`src/rtl/signext_pkg.sv`:
```
// -----------------------------------------------------------------------------
// signext_pkg
//   Shared definitions for the immediate-extension block.
//   - ext_op_e : extension mode encoding driven on the 2-bit ext_op port
//   - SIGNEXT_IN_W / SIGNEXT_OUT_W : default immediate and result widths
//   - BRANCH_SHIFT : left shift applied in branch-offset mode
// -----------------------------------------------------------------------------
package signext_pkg;

    // Default widths: 16-bit immediate field extended to a 32-bit word.
    localparam int SIGNEXT_IN_W  = 16;
    localparam int SIGNEXT_OUT_W = 32;

    // Branch offsets are word offsets, so the sign-extended value is scaled
    // by 4 to produce a byte offset.
    localparam int BRANCH_SHIFT = 2;

    // Extension mode encoding.
    typedef enum logic [1:0] {
        EXT_SIGN   = 2'b00,  // replicate the sign bit into the upper bits
        EXT_ZERO   = 2'b01,  // fill the upper bits with zeros
        EXT_UPPER  = 2'b10,  // place immediate in the top bits (load-upper)
        EXT_BRANCH = 2'b11   // sign-extend, then scale by 4
    } ext_op_e;

endpackage : signext_pkg

```
`src/rtl/signext_core.sv`:
```
// -----------------------------------------------------------------------------
// signext_core
//   Purely combinational immediate extender. Produces the OUT_W-bit extended
//   value of an IN_W-bit immediate according to the selected mode.
//
//   Parameters
//     IN_W   : immediate width (bit IN_W-1 is the sign bit)
//     OUT_W  : result width, expected to be at least 2*IN_W
//
//   Ports
//     inst   : in  [IN_W-1:0]  immediate field
//     ext_op : in  [1:0]       extension mode (see signext_pkg::ext_op_e)
//     ext    : out [OUT_W-1:0] extended result
// -----------------------------------------------------------------------------
module signext_core
    import signext_pkg::*;
#(
    parameter int IN_W  = SIGNEXT_IN_W,
    parameter int OUT_W = SIGNEXT_OUT_W
) (
    input  logic [IN_W-1:0]  inst,
    input  logic [1:0]       ext_op,
    output logic [OUT_W-1:0] ext
);

    logic signed [IN_W-1:0]  inst_s;
    logic signed [OUT_W-1:0] sext_s;
    logic        [OUT_W-1:0] zext;
    logic        [OUT_W-1:0] upper;
    logic        [OUT_W-1:0] branch;

    // Signed view of the immediate so the sign extension reads as arithmetic
    // widening rather than manual bit replication.
    assign inst_s = signed'(inst);
    assign sext_s = OUT_W'(inst_s);

    assign zext   = {{(OUT_W-IN_W){1'b0}}, inst};
    assign upper  = {inst, {(OUT_W-IN_W){1'b0}}};

    // Bits shifted out of the top are discarded; the low bits become zero.
    assign branch = unsigned'(sext_s) << BRANCH_SHIFT;

    always_comb begin
        ext = '0;
        case (ext_op_e'(ext_op))
            EXT_SIGN:   ext = unsigned'(sext_s);
            EXT_ZERO:   ext = zext;
            EXT_UPPER:  ext = upper;
            EXT_BRANCH: ext = branch;
            default:    ext = '0;
        endcase
    end

endmodule : signext_core

```
`src/rtl/signext.sv`:
```
// -----------------------------------------------------------------------------
// signext
//   Registered immediate extender. The combinational extender result is
//   captured on each rising clock edge where in_valid is high; the output is
//   driven only from registers, giving a fixed one-cycle latency with full
//   throughput (one result per cycle, no backpressure).
//
//   Parameters
//     IN_W      : immediate width (default 16)
//     OUT_W     : result width (default 32), must be >= 2*IN_W
//
//   Ports
//     clk       : in  rising-edge clock
//     rst_n     : in  asynchronous active-low reset
//     inst      : in  [IN_W-1:0]  immediate field
//     ext_op    : in  [1:0]       extension mode
//     in_valid  : in  qualifies inst/ext_op for capture
//     data      : out [OUT_W-1:0] registered extended result (held when idle)
//     out_valid : out high for the cycle following a valid capture
// -----------------------------------------------------------------------------
module signext
    import signext_pkg::*;
#(
    parameter int IN_W  = SIGNEXT_IN_W,
    parameter int OUT_W = SIGNEXT_OUT_W
) (
    input  logic             clk,
    input  logic             rst_n,
    input  logic [IN_W-1:0]  inst,
    input  logic [1:0]       ext_op,
    input  logic             in_valid,
    output logic [OUT_W-1:0] data,
    output logic             out_valid
);

    // Upper mode places the whole immediate above an IN_W-wide zero field,
    // so a narrower result cannot represent it.
    if (OUT_W < 2*IN_W) begin : g_width_check
        $error("signext: OUT_W must be at least 2*IN_W");
    end

    logic [OUT_W-1:0] ext_p0;
    logic             vld_p0;
    logic [OUT_W-1:0] data_p1;
    logic             vld_p1;

    // ---- Stage 0: combinational extension of the incoming immediate ----
    signext_core #(
        .IN_W  (IN_W),
        .OUT_W (OUT_W)
    ) u_core (
        .inst   (inst),
        .ext_op (ext_op),
        .ext    (ext_p0)
    );

    assign vld_p0 = in_valid;

    // ---- Stage 1: output register ----
    // The data register is cleared by reset too, so a result pending at reset
    // time is discarded and the output reads zero while reset is held.
    always_ff @(posedge clk or negedge rst_n) begin
        if (!rst_n) begin
            data_p1 <= '0;
            vld_p1  <= 1'b0;
        end else begin
            vld_p1 <= vld_p0;
            if (vld_p0) begin
                data_p1 <= ext_p0;
            end
        end
    end

    assign data      = data_p1;
    assign out_valid = vld_p1;

endmodule : signext

```
`config.mk`:
```
export PLATFORM = asap7
export DESIGN_NAME = signext
export DESIGN_NICKNAME = d
export VERILOG_FILES = /design/src/rtl/signext_pkg.sv /design/src/rtl/signext_core.sv /design/src/rtl/signext.sv
export SDC_FILE = /design/constraint.sdc
export NUM_CORES = 1
export LEC_CHECK = 0
export ABC_AREA = 1
export BUFFER_PORTS_ARGS = -buffer_cell BUFx2_ASAP7_75t_R
export CAP_MARGIN = 20
export CORE_MARGIN = 0.75
export CORE_UTILIZATION = 55
export CORNER = BC
export CTS_BUF_LIST = BUFx8_ASAP7_75t_R
export DETAILED_ROUTE_END_ITERATION = 10
export GPL_TIMING_DRIVEN = 0
export HOLD_SLACK_MARGIN = 8.0
export PLACE_DENSITY = 0.88
export SLEW_MARGIN = 15
export SYNTH_ARGS = -nofsm -noshare
export SYNTH_HDL_FRONTEND = slang
export SYNTH_SLANG_ARGS = --single-unit
export TNS_END_PERCENT = 1
```
`constraint.sdc`:
```
# times in ps, capacitances in fF
create_clock -name clk -period 120 [get_ports clk]
set_clock_uncertainty 5 [all_clocks]
set_input_delay 6 -clock clk [delete_from_list [all_inputs] [get_ports clk]]
set_output_delay 6 -clock clk [all_outputs]
set_load 0.5 [all_outputs]
```
==> metrics.log, run 1 <==
[metrics] count of H-tree levels built during CTS: 2
[metrics] number of nets with antenna violations after detailed routing: 0
[metrics] maximum VDD drop: 6.90 mV
[metrics] Lkg Pwr: 0.0169 µW
[metrics] overall die area: 72.8 µm²
[metrics] overall routing resource usage: 10.8%
[metrics] Cells after Synth: 196
[metrics] Placement Rows: 25
[metrics] cell count of the worst reg-to-reg path: 4
[metrics] total CTS buffers: 5
[metrics] Root Buffer: BUFx8_ASAP7_75t_R
[metrics] placer's final routability congestion estimate: 0.529
[metrics] number of iterations in the first detailed-routing pass: 4
[metrics] CTS Hold Buffers Added: 51
[metrics] setup repair after global routing missed its margin: false
[metrics] fraction of M4 tracks used by global routing: 2.43%
[metrics] area occupied by registers: 12.5 µm²
[metrics] internal portion of total power: 726 µW
[metrics] most frequent cells in the layout: BUFx2_ASAP7_75t_R, AOI21x1_ASAP7_75t_R, INVx1_ASAP7_75t_R
[metrics] M2 Routed Length: 186 µm
[metrics] worst-path maximum fanout: 2
[metrics] initial DRC count: 27
[metrics] sequential fraction of the synthesis area: 46.0%
[metrics] register-to-register setup slack: 15 ps
[metrics] total number of vias: 2211
[metrics] minimum clock period after layout: 113 ps
[metrics] vias in the first global route: 2173
[metrics] worst min-delay path startpoint: inst[4]
[metrics] number of sinks handled by clock tree synthesis: 33
[metrics] Post-DP Area: 33.9 µm²
[metrics] IO Pins: 54
[metrics] drt via density: 5.67
[metrics] Resized cells post-CTS: 0
[metrics] NumNets Final: 360
[metrics] Initial Utilization: 57.4%
[metrics] latest clock arrival within the worst-skew pair: 35 ps
[metrics] combinational share of power: 29.9%
[metrics] synthesized area: 27.2 µm²
[metrics] post-synthesis sequential element count: 33
[metrics] maximum number of pins on one net before global-route repair: 34
[metrics] M3 track demand over resource in global routing: 22.7%
[metrics] clock power share: 31.9%
[metrics] area added between synthesis and finish: 42.0%
[metrics] post-placement setup slack: -10.9 ps
[metrics] Setup crit start kind: register
[metrics] reg2reg start: data[16]$_DFFE_PN0P_
[metrics] power density relative to cell area: 27600 nW/µm²
[metrics] max-capacitance violation count: 0
[metrics] final number of hold-violating endpoints: 0
[metrics] wire length after detailed routing: 572 µm
[metrics] share of the clock period used by the worst path: 94.5%
[metrics] die extent in y: 8.54 µm
[metrics] Die X-Extent: 8.54 µm
[metrics] final setup violation count: 0
[metrics] ordered list of cells on the worst path: INVx1 > BUFx2
[metrics] data required time at the worst endpoint: 109 ps
[metrics] busiest layer in global routing: M3
[metrics] worst hold-check path type: in2reg
[metrics] relative slew slack: 64.0%
[metrics] library cells used by synthesis: 18
[metrics] critical path class: reg2out
[metrics] Critical Path AT: 102 ps
[metrics] Max Buffers Root-to-Sink: 2
[metrics] result of the run: complete, no violations
[metrics] Avg WL per Cell: 1.47 µm
[metrics] TritonCTS clock tree: done
[metrics] buffers inserted during post-CTS setup optimization: 0
[metrics] remaining design rule violation count: 0
[metrics] switching power total: 340 µW
[metrics] M2 GRT Util: 22.6%
[metrics] standard cell with the maximum stage delay on the critical path: DFFASRHQNx1_ASAP7_75t_R
[metrics] synthesis warning total: 1
[metrics] critical path's largest stage delay: 45 ps
[metrics] mean instance size in the synthesized netlist: 0.139 µm²
[metrics] end point of the most critical hold path: data[20]$_DFFE_PN0P_
[metrics] clock transition at the registers of the reported paths: 11 ps
[metrics] hold path cells: 5
[metrics] first-pass GRT wire length: 945 µm
[metrics] number of antenna repair diodes: 0
[metrics] M4 routed WL: 61 µm
[metrics] setup tns final: 0 ps
[metrics] post-layout instance area: 38.7 µm²
[metrics] M3 Routed Length: 292 µm
[metrics] count of final max-slew check failures: 0
[metrics] proportion of power drawn by flip-flops and latches: 38.2%
[metrics] Core Footprint: 47.4 µm²
[metrics] measured slew at the worst slew-check pin: 115 ps
[metrics] kind of end point of the critical path: output pin
[metrics] final critical-path setup slack: 6.60 ps
[metrics] sum of overflow across all layers after global routing: 0
[metrics] final HPWL from detailed placement: 383 µm
[metrics] number of buffer cells added on primary ports: 53
[metrics] most common cell after layout, fill and taps aside: BUFx2_ASAP7_75t_R
[metrics] number of filler instances in the final layout: 220
[metrics] ratio of cells with drive above 1 in the final layout: 37.4%
[metrics] net switching share of the total power: 31.9%
[metrics] capture point of the worst reg-to-reg path: data[16]$_DFFE_PN0P_
[metrics] maximum operating frequency: 8820 MHz
[metrics] final hold slack: 9.12 ps
[metrics] Multi-input gate area: 11.9 µm²
## logic make-up (layout without fill, tap and decap cells)
logic type | Yosys count | after routing | synth area share, %
flip-flops | 33 | 33 | 46.0
AND/OR/NAND/NOR | 52 | 52 | 17.1
buffers and inverters | 48 | 160 | 10.2
other | 1 | 33 | 0.161
AO/OA/AOI/OAI | 62 | 62 | 26.6
## final cells by class
| class | count | share of cell area (%) |
|---|---|---|
| multi-input cells | 114 | 30.8 |
| inverters | 37 | 4.41 |
| repair buffers | 104 | 19.6 |
| tie cells | 33 | 3.73 |
| flip-flops and latches | 33 | 32.4 |
| clock inverters | 3 | 0.339 |
| well taps | 50 | 3.77 |
| clock buffers | 5 | 2.26 |
| plain buffers | 11 | 2.75 |
## sequential cells by signal, indices dropped and copies added (netlist names)
name / cells
data: 32
out_valid: 1
## per-stage QoR
| stage | utilization [%] | instances | power [µW] |
|---|---|---|---|
| after floorplan | - | 228 | 587 |
| after global placement | 71.6 | 331 | 687 |
| after detailed placement | 71.6 | 331 | 690 |
| after CTS | 81.6 | 390 | 1070 |
| after global routing | 81.6 | 390 | 1100 |
| final | 81.6 | 390 | 1070 |
## power groups by stage
stage               registers (µW)  logic, µW  clock network [µW]
floorplan                      412        176                   0
global placement               412        274                   0
detailed placement             413        277                   0
CTS                            407        318                 340
global route                   409        336                 354
finish                         407        319                 340
## Yosys cell counts
library cell              n  area share, %
AOI21x1_ASAP7_75t_R      58             25
INVx1_ASAP7_75t_R        34            5.5
DFFASRHQNx1_ASAP7_75t_R  33             46
NOR2x1_ASAP7_75t_R       33             11
NAND2x1_ASAP7_75t_R      15            4.8
BUFx2_ASAP7_75t_R         5            1.3
BUFx3_ASAP7_75t_R         5            1.6
AND2x2_ASAP7_75t_R        2           0.64
AO22x1_ASAP7_75t_R        2           0.96
AO21x1_ASAP7_75t_R        1           0.32
BUFx12f_ASAP7_75t_R       1           0.96
INVx2_ASAP7_75t_R         1           0.21
INVx3_ASAP7_75t_R         1           0.27
INVx4_ASAP7_75t_R         1           0.32
NAND2x2_ASAP7_75t_R       1           0.54
NOR2x2_ASAP7_75t_R        1           0.54
OAI21x1_ASAP7_75t_R       1           0.43
TIEHIx1_ASAP7_75t_R       1           0.16
## critical path, delay by kind of cell (launching register included)
kind	cells	cell delay, ps
buffers and inverters	2	23
flip-flops	1	44
## layer usage
layer / share of wire [%] / vias up
M3: 51 / 152
M6: 0 / 0
M2: 33 / 1172
M4: 11 / 32
M5: 5.6 / 0
M7: 0 / -
M1: - / 855
## worst max-delay path by stage
stage | from | end | slack (ps) | cells after the start
5_1_grt | data[31]$_DFFE_PN0P_ | data[31] | 3 | 2
6_report | data[31]$_DFFE_PN0P_ | data[31] | 7 | 2
3_3_place_gp | ext_op[1] | data[21]$_DFFE_PN0P_ | -9 | 7
2_1_floorplan | in_valid | data[15]$_DFFE_PN0P_ | 21 | 5
4_1_cts | data[31]$_DFFE_PN0P_ | data[31] | 5 | 2
3_5_place_dp | ext_op[1] | data[22]$_DFFE_PN0P_ | -11 | 7
No activity file was read; power rests on OpenSTA's default activity.
==> run 2: changes to the inputs <==
CORE_ASPECT_RATIO = 1.1   (was unset)
==> run 2 against run 1 <==
Compared with the run above:
- combinational power about the same
- first-iteration DRC count fell by 89%
- fmax fell by 1.2%
- sequential power about the same
- largest power group unchanged
- worst hold slack got worse by 0.26 ps
- wire length decreased by 0.17%
- global-route usage is 0.076 points lower
- sequential cell count unchanged
- non-clock buffer count rose by 4
- critical path type unchanged
- cell count up 1.8%
- clock-buffer cell count grew 1
- worst setup slack lost 1.4 ps
==> metrics.log, run 2 (synthesized netlist as in run 1, its figures left out) <==
[metrics] result of the run: complete, no violations
[metrics] measured slew at the worst slew-check pin: 106 ps (-8.91 ps)
[metrics] first-pass GRT wire length: 974 µm (+3.1%)
[metrics] number of buffer cells added on primary ports: 53 (unchanged)
[metrics] reg2reg start: data[16]$_DFFE_PN0P_
[metrics] Critical Path Source: data[26]$_DFFE_PN0P_
[metrics] total CTS buffers: 5 (unchanged)
[metrics] remaining design rule violation count: 0 (unchanged)
[metrics] power density relative to cell area: 28000 nW/µm² (+1.6%)
[metrics] Die X-Extent: 8.21 µm (-3.8%)
[metrics] count of final max-slew check failures: 0 (unchanged)
[metrics] share of the clock period used by the worst path: 95.7% (+1.2 points)
[metrics] drt via density: 5.52 (-2.7%)
[metrics] area added between synthesis and finish: 43.9%
[metrics] number of nets with antenna violations after detailed routing: 0 (unchanged)
[metrics] Lkg Pwr: 0.0172 µW (+1.7%)
[metrics] NumNets Final: 364 (+1.1%)
[metrics] vias in the first global route: 2233 (+2.8%)
[metrics] worst hold-check path type: in2reg
[metrics] Setup crit start kind: register
[metrics] ratio of cells with drive above 1 in the final layout: 38.5% (+1.1 points)
[metrics] IO Pins: 54 (unchanged)
[metrics] maximum VDD drop: 7.46 mV (+8.0%)
[metrics] most common cell after layout, fill and taps aside: BUFx2_ASAP7_75t_R
[metrics] Resized cells post-CTS: 0 (unchanged)
[metrics] setup repair after global routing missed its margin: false
[metrics] most frequent cells in the layout: BUFx2_ASAP7_75t_R, AOI21x1_ASAP7_75t_R, INVx1_ASAP7_75t_R
[metrics] Root Buffer: BUFx8_ASAP7_75t_R
[metrics] placer's final routability congestion estimate: 0.508 (-4.0%)
[metrics] number of iterations in the first detailed-routing pass: 2 (-2)
[metrics] initial DRC count: 3 (-89%)
[metrics] worst-path maximum fanout: 2 (unchanged)
[metrics] count of H-tree levels built during CTS: 2 (unchanged)
[metrics] overall routing resource usage: 10.7% (-0.076 points)
[metrics] final standard cell utilization of the core: 80.2% (-1.4 points)
[metrics] Initial Utilization: 55.8% (-1.7 points)
[metrics] data required time at the worst endpoint: 109 ps (about the same)
[metrics] M2 Routed Length: 195 µm (+4.8%)
[metrics] Post-DP Area: 34.1 µm² (+0.34%)
[metrics] relative slew slack: 66.7% (+2.8 points)
[metrics] die extent in y: 8.88 µm (+4.0%)
[metrics] Max Buffers Root-to-Sink: 2 (unchanged)
[metrics] number of sinks handled by clock tree synthesis: 33 (unchanged)
[metrics] final number of hold-violating endpoints: 0 (unchanged)
[metrics] kind of end point of the critical path: output pin
[metrics] Placement Rows: 27 (+8.0%)
[metrics] final HPWL from detailed placement: 370 µm (-3.3%)
[metrics] latest clock arrival within the worst-skew pair: 35 ps (about the same)
[metrics] max FFs per register: 32 (unchanged)
[metrics] minimum clock period after layout: 115 ps (+1.40 ps)
[metrics] register-to-register setup slack: 15 ps (about the same)
[metrics] number of antenna repair diodes: 0 (unchanged)
[metrics] worst min-delay path startpoint: inst[3]
[metrics] post-layout instance area: 39.2 µm² (+1.3%)
[metrics] sum of overflow across all layers after global routing: 0 (unchanged)
[metrics] maximum number of pins on one net before global-route repair: 34 (unchanged)
[metrics] total number of vias: 2190 (-0.95%)
[metrics] M4 routed WL: 55 µm (-9.8%)
[metrics] Critical Path AT: 104 ps (about the same)
[metrics] clock transition at the registers of the reported paths: 11 ps (about the same)
[metrics] maximum operating frequency: 8710 MHz (-1.2%)
[metrics] critical path class: reg2out
[metrics] max-capacitance violation count: 0 (unchanged)
[metrics] overall die area: 72.9 µm² (about the same)
[metrics] TritonCTS clock tree: done
[metrics] final setup violation count: 0 (unchanged)
[metrics] M3 Routed Length: 295 µm (+1.0%)
[metrics] wire length after detailed routing: 571 µm (-0.17%)
[metrics] Core Footprint: 48.8 µm² (+3.0%)
[metrics] Avg WL per Cell: 1.44 µm (-1.9%)
[run 2: cell types whose count changed in the layout (fill, tap and decap cells not counted)]
cell               before  now
INVx1_ASAP7_75t_R      37   35
BUFx8_ASAP7_75t_R       5    6
BUFx2_ASAP7_75t_R     109  113
[run 2: routing by layer]
metal  share of wire [%]  GRT usage (%)  up-vias
M2                    34           22.1     1152
M4                   9.6           3.54       37
M6                     0              0        0
M1                     -              -      862
M7                     0              0        -
M3                    52           23.3      139
M5                   4.2           3.31        0
[run 2: final timing paths]
path                                             end  depth (start not counted)
worst max register to register  data[16]$_DFFE_PN0P_                          4
worst min register to register   data[9]$_DFFE_PN0P_                          3
min in group asynchronous       data[27]$_DFFE_PN0P_                          4
worst max-delay path                        data[26]                          2
worst min-delay path            data[19]$_DFFE_PN0P_                          5
max in group asynchronous       data[25]$_DFFE_PN0P_                          4
[run 2: worst max-delay path: stages, from the launching register on]
cell and delay [ps]:
DFFASRHQNx1_ASAP7_75t_R 41, INVx1_ASAP7_75t_R 13, BUFx2_ASAP7_75t_R 15
[run 2: timing repair]
action,CTS,global route
hold endpoints to repair,66,0
setup buffers,0,0
setup endpoints to repair,0,0
hold buffers,55,0
[run 2: power by group]
part	switching (µW)	internal, µW	total, µW
Clock	140	227	367
Sequential	13.8	393	407
Combinational	181	141	322
Total	335	761	1100
[run 2: area by class of cell]
type	instances	area (µm²)
fill	218	9.65
multi-input combinational	114	11.9
sequential	33	12.5
buffer	11	1.06
tap	54	1.57
tie	33	1.44
clock inverter	1	0.0437
clock buffer	6	1.05
timing repair buffer	108	7.87
inverter	37	1.71
[run 2: stage by stage]
step	hold WS [ps]	TNS, ps	std cells	setup WS [ps]	power (µW)
floorplan	-15.9	0	228	20.6	587
global placement	3.81	-75.9	335	-8.05	686
detailed placement	3.61	-91.7	335	-9.82	689
CTS	8.67	0	397	6.13	1100
global route	8.54	0	397	1.95	1130
finish	8.86	0	397	5.20	1100
==> run 3: changes to the inputs <==
HOLD_SLACK_MARGIN = 10.0   (was 8.0)
==> run 3 against run 2 <==
Compared with the run above:
- fmax fell by 0.20%
- sequential power barely moved
- clock-buffer cell count did not move
- clock power rose by 1%
- worst hold slack improved by 6.3 ps
- die area did not move
- sequential share of layout area fell by 1.6 points
- critical endpoint is now data[20]
- sequential cell count did not move
- critical path depth did not move
- non-clock buffer count rose by 26
- global-route usage rose by 0.78 points
==> metrics.log, run 3 (synthesized netlist as in run 1, its figures left out) <==
[metrics] relative slew slack: 67.0% (+0.27 points)
[metrics] final number of hold-violating endpoints: 0 (unchanged)
[metrics] number of non-filler instances in the completed layout: 423 (+6.5%)
[metrics] total chip power: 1130 µW (+2.8%)
[metrics] drt via density: 5.65 (+2.5%)
[metrics] number of antenna repair diodes: 0 (unchanged)
[metrics] cell count of the worst reg-to-reg path: 4 (unchanged)
[metrics] Max Buffers Root-to-Sink: 2 (unchanged)
[metrics] total CTS buffers: 5 (unchanged)
[metrics] area added between synthesis and finish: 51.3%
[metrics] M2 Routed Length: 194 µm (-0.51%)
[metrics] TritonCTS clock tree: done
[metrics] first-pass GRT wire length: 1060 µm (+8.3%)
[metrics] Die X-Extent: 8.21 µm (unchanged)
[metrics] Initial Utilization: 55.8% (unchanged)
[metrics] max FFs per register: 32 (unchanged)
[metrics] critical path class: reg2out
[metrics] number of nets with antenna violations after detailed routing: 0 (unchanged)
[metrics] sum of overflow across all layers after global routing: 0 (unchanged)
[metrics] M3 Routed Length: 331 µm (+12%)
[metrics] most frequent cells in the layout: BUFx2_ASAP7_75t_R, AOI21x1_ASAP7_75t_R, INVx1_ASAP7_75t_R
[metrics] overall routing resource usage: 11.5% (+0.78 points)
[metrics] number of instances in the placed design: 335 (unchanged)
[metrics] Avg WL per Cell: 1.45 µm (+1.1%)
[metrics] number of iterations in the first detailed-routing pass: 2 (unchanged)
[metrics] area occupied by registers: 12.5 µm² (unchanged)
[metrics] wire length after detailed routing: 615 µm (+7.7%)
[metrics] maximum number of pins on one net before global-route repair: 34 (unchanged)
[metrics] Setup crit start kind: register
[metrics] Root Buffer: BUFx8_ASAP7_75t_R
[metrics] Core Footprint: 48.8 µm² (unchanged)
[metrics] setup repair after global routing missed its margin: false
[metrics] kind of end point of the critical path: output pin
[metrics] die extent in y: 8.88 µm (unchanged)
[metrics] NumNets Final: 390 (+7.1%)
[metrics] IO Pins: 54 (unchanged)
[metrics] ratio of cells with drive above 1 in the final layout: 42.8% (+4.3 points)
[metrics] data required time at the worst endpoint: 109 ps (about the same)
[metrics] remaining design rule violation count: 0 (unchanged)
[metrics] count of final max-slew check failures: 0 (unchanged)
[metrics] initial DRC count: 22 (+19)
[metrics] share of the clock period used by the worst path: 95.9% (+0.19 points)
[metrics] final HPWL from detailed placement: 370 µm (unchanged)
[metrics] most common cell after layout, fill and taps aside: BUFx2_ASAP7_75t_R
[metrics] maximum operating frequency: 8690 MHz (-0.20%)
[metrics] Lkg Pwr: 0.0185 µW (+7.3%)
[metrics] latest clock arrival within the worst-skew pair: 35 ps (about the same)
[metrics] number of sinks handled by clock tree synthesis: 33 (unchanged)
[metrics] minimum clock period after layout: 115 ps (+0.228 ps)
[metrics] number of filler instances in the final layout: 205 (-6.0%)
[metrics] power density relative to cell area: 27400 nW/µm² (-2.3%)
[metrics] overall die area: 72.9 µm² (unchanged)
[metrics] M4 routed WL: 65 µm (+18%)
[metrics] result of the run: complete, no violations
[metrics] clock transition at the registers of the reported paths: 11 ps (about the same)
[metrics] Critical Path AT: 104 ps (about the same)
[metrics] final setup violation count: 0 (unchanged)
[metrics] final hold slack: 15.1 ps (+6.27 ps)
[metrics] number of buffer cells added on primary ports: 53 (unchanged)
[metrics] Multi-input gate area: 11.9 µm² (unchanged)
[metrics] placer's final routability congestion estimate: 0.508 (unchanged)
[metrics] max-capacitance violation count: 0 (unchanged)
[metrics] maximum VDD drop: 6.58 mV (-12%)
[metrics] worst hold-check path type: in2reg
[metrics] Placement Rows: 27 (unchanged)
[metrics] worst-path maximum fanout: 2 (unchanged)
[metrics] count of H-tree levels built during CTS: 2 (unchanged)
[metrics] total number of vias: 2391 (+9.2%)
[metrics] measured slew at the worst slew-check pin: 106 ps (-0.870 ps)
[metrics] vias in the first global route: 2426 (+8.6%)
[metrics] hold path cells: 5 (unchanged)
-- run 3: changes by cell type in the layout (fill, tap and decap cells not counted) --
cell and change:
INVx2_ASAP7_75t_R -1, INVx3_ASAP7_75t_R +1, BUFx3_ASAP7_75t_R -2, BUFx6f_ASAP7_75t_R +2, BUFx2_ASAP7_75t_R +26
-- run 3: repair_timing --
item                       4_1_cts  5_1_grt
hold endpoints to repair        66        0
setup endpoints to repair        0        4
setup buffers                    0        0
hold buffers                    81        0
gates resized for setup          0        5
-- run 3: critical path, cell delays in order (launching register included) --
cell and delay (ps):
DFFASRHQNx1_ASAP7_75t_R 40, INVx1_ASAP7_75t_R 13, BUFx2_ASAP7_75t_R 15
-- run 3: final timing paths --
kind | slack (ps) | startpoint | to
max in group asynchronous | 72 | rst_n | data[6]$_DFFE_PN0P_
max reg2reg | 15 | data[14]$_DFFE_PN0P_ | data[14]$_DFFE_PN0P_
min in group asynchronous | 19 | rst_n | data[27]$_DFFE_PN0P_
min | 15 | ext_op[1] | data[15]$_DFFE_PN0P_
max | 5 | data[20]$_DFFE_PN0P_ | data[20]
min reg2reg | 41 | data[9]$_DFFE_PN0P_ | data[9]$_DFFE_PN0P_
-- run 3: routing by layer --
metal	vias to the layer above	part of all wire (%)	track usage [%]
M1	914	-	-
M2	1272	32	22.8
M3	169	54	25.9
M4	36	11	3.54
M5	0	3.7	3.55
M6	0	0	0
M7	-	0	0
-- run 3: metrics by stage --
step | utilization, % | TNS, ps | instance area [µm²] | setup slack (ps)
floorplan | - | 0 | 28.6 | 20.6
global placement | 69.8 | -75.9 | 34.1 | -8.05
detailed placement | 69.8 | -91.7 | 34.1 | -9.82
CTS | 84.1 | 0 | 41.1 | 2.93
global route | 84.4 | 0 | 41.2 | 0.663
finish | 84.4 | 0 | 41.2 | 4.97
-- run 3: power breakdown --
part,switching [µW],internal [µW]
Sequential,14.3,393
Combinational,189,160
Clock,143,227
-- run 3: final cells by class --
| type | instances | area share (%) |
|---|---|---|
| Sequential cell | 33 | 30.4 |
| Timing Repair Buffer | 134 | 23.7 |
| Buffer | 11 | 2.87 |
| Clock buffer | 6 | 2.55 |
| Tie cell | 33 | 3.50 |
| Clock inverter | 1 | 0.106 |
| Multi-Input combinational cell | 114 | 28.9 |
| Tap cell | 54 | 3.82 |
| Inverter | 37 | 4.18 |
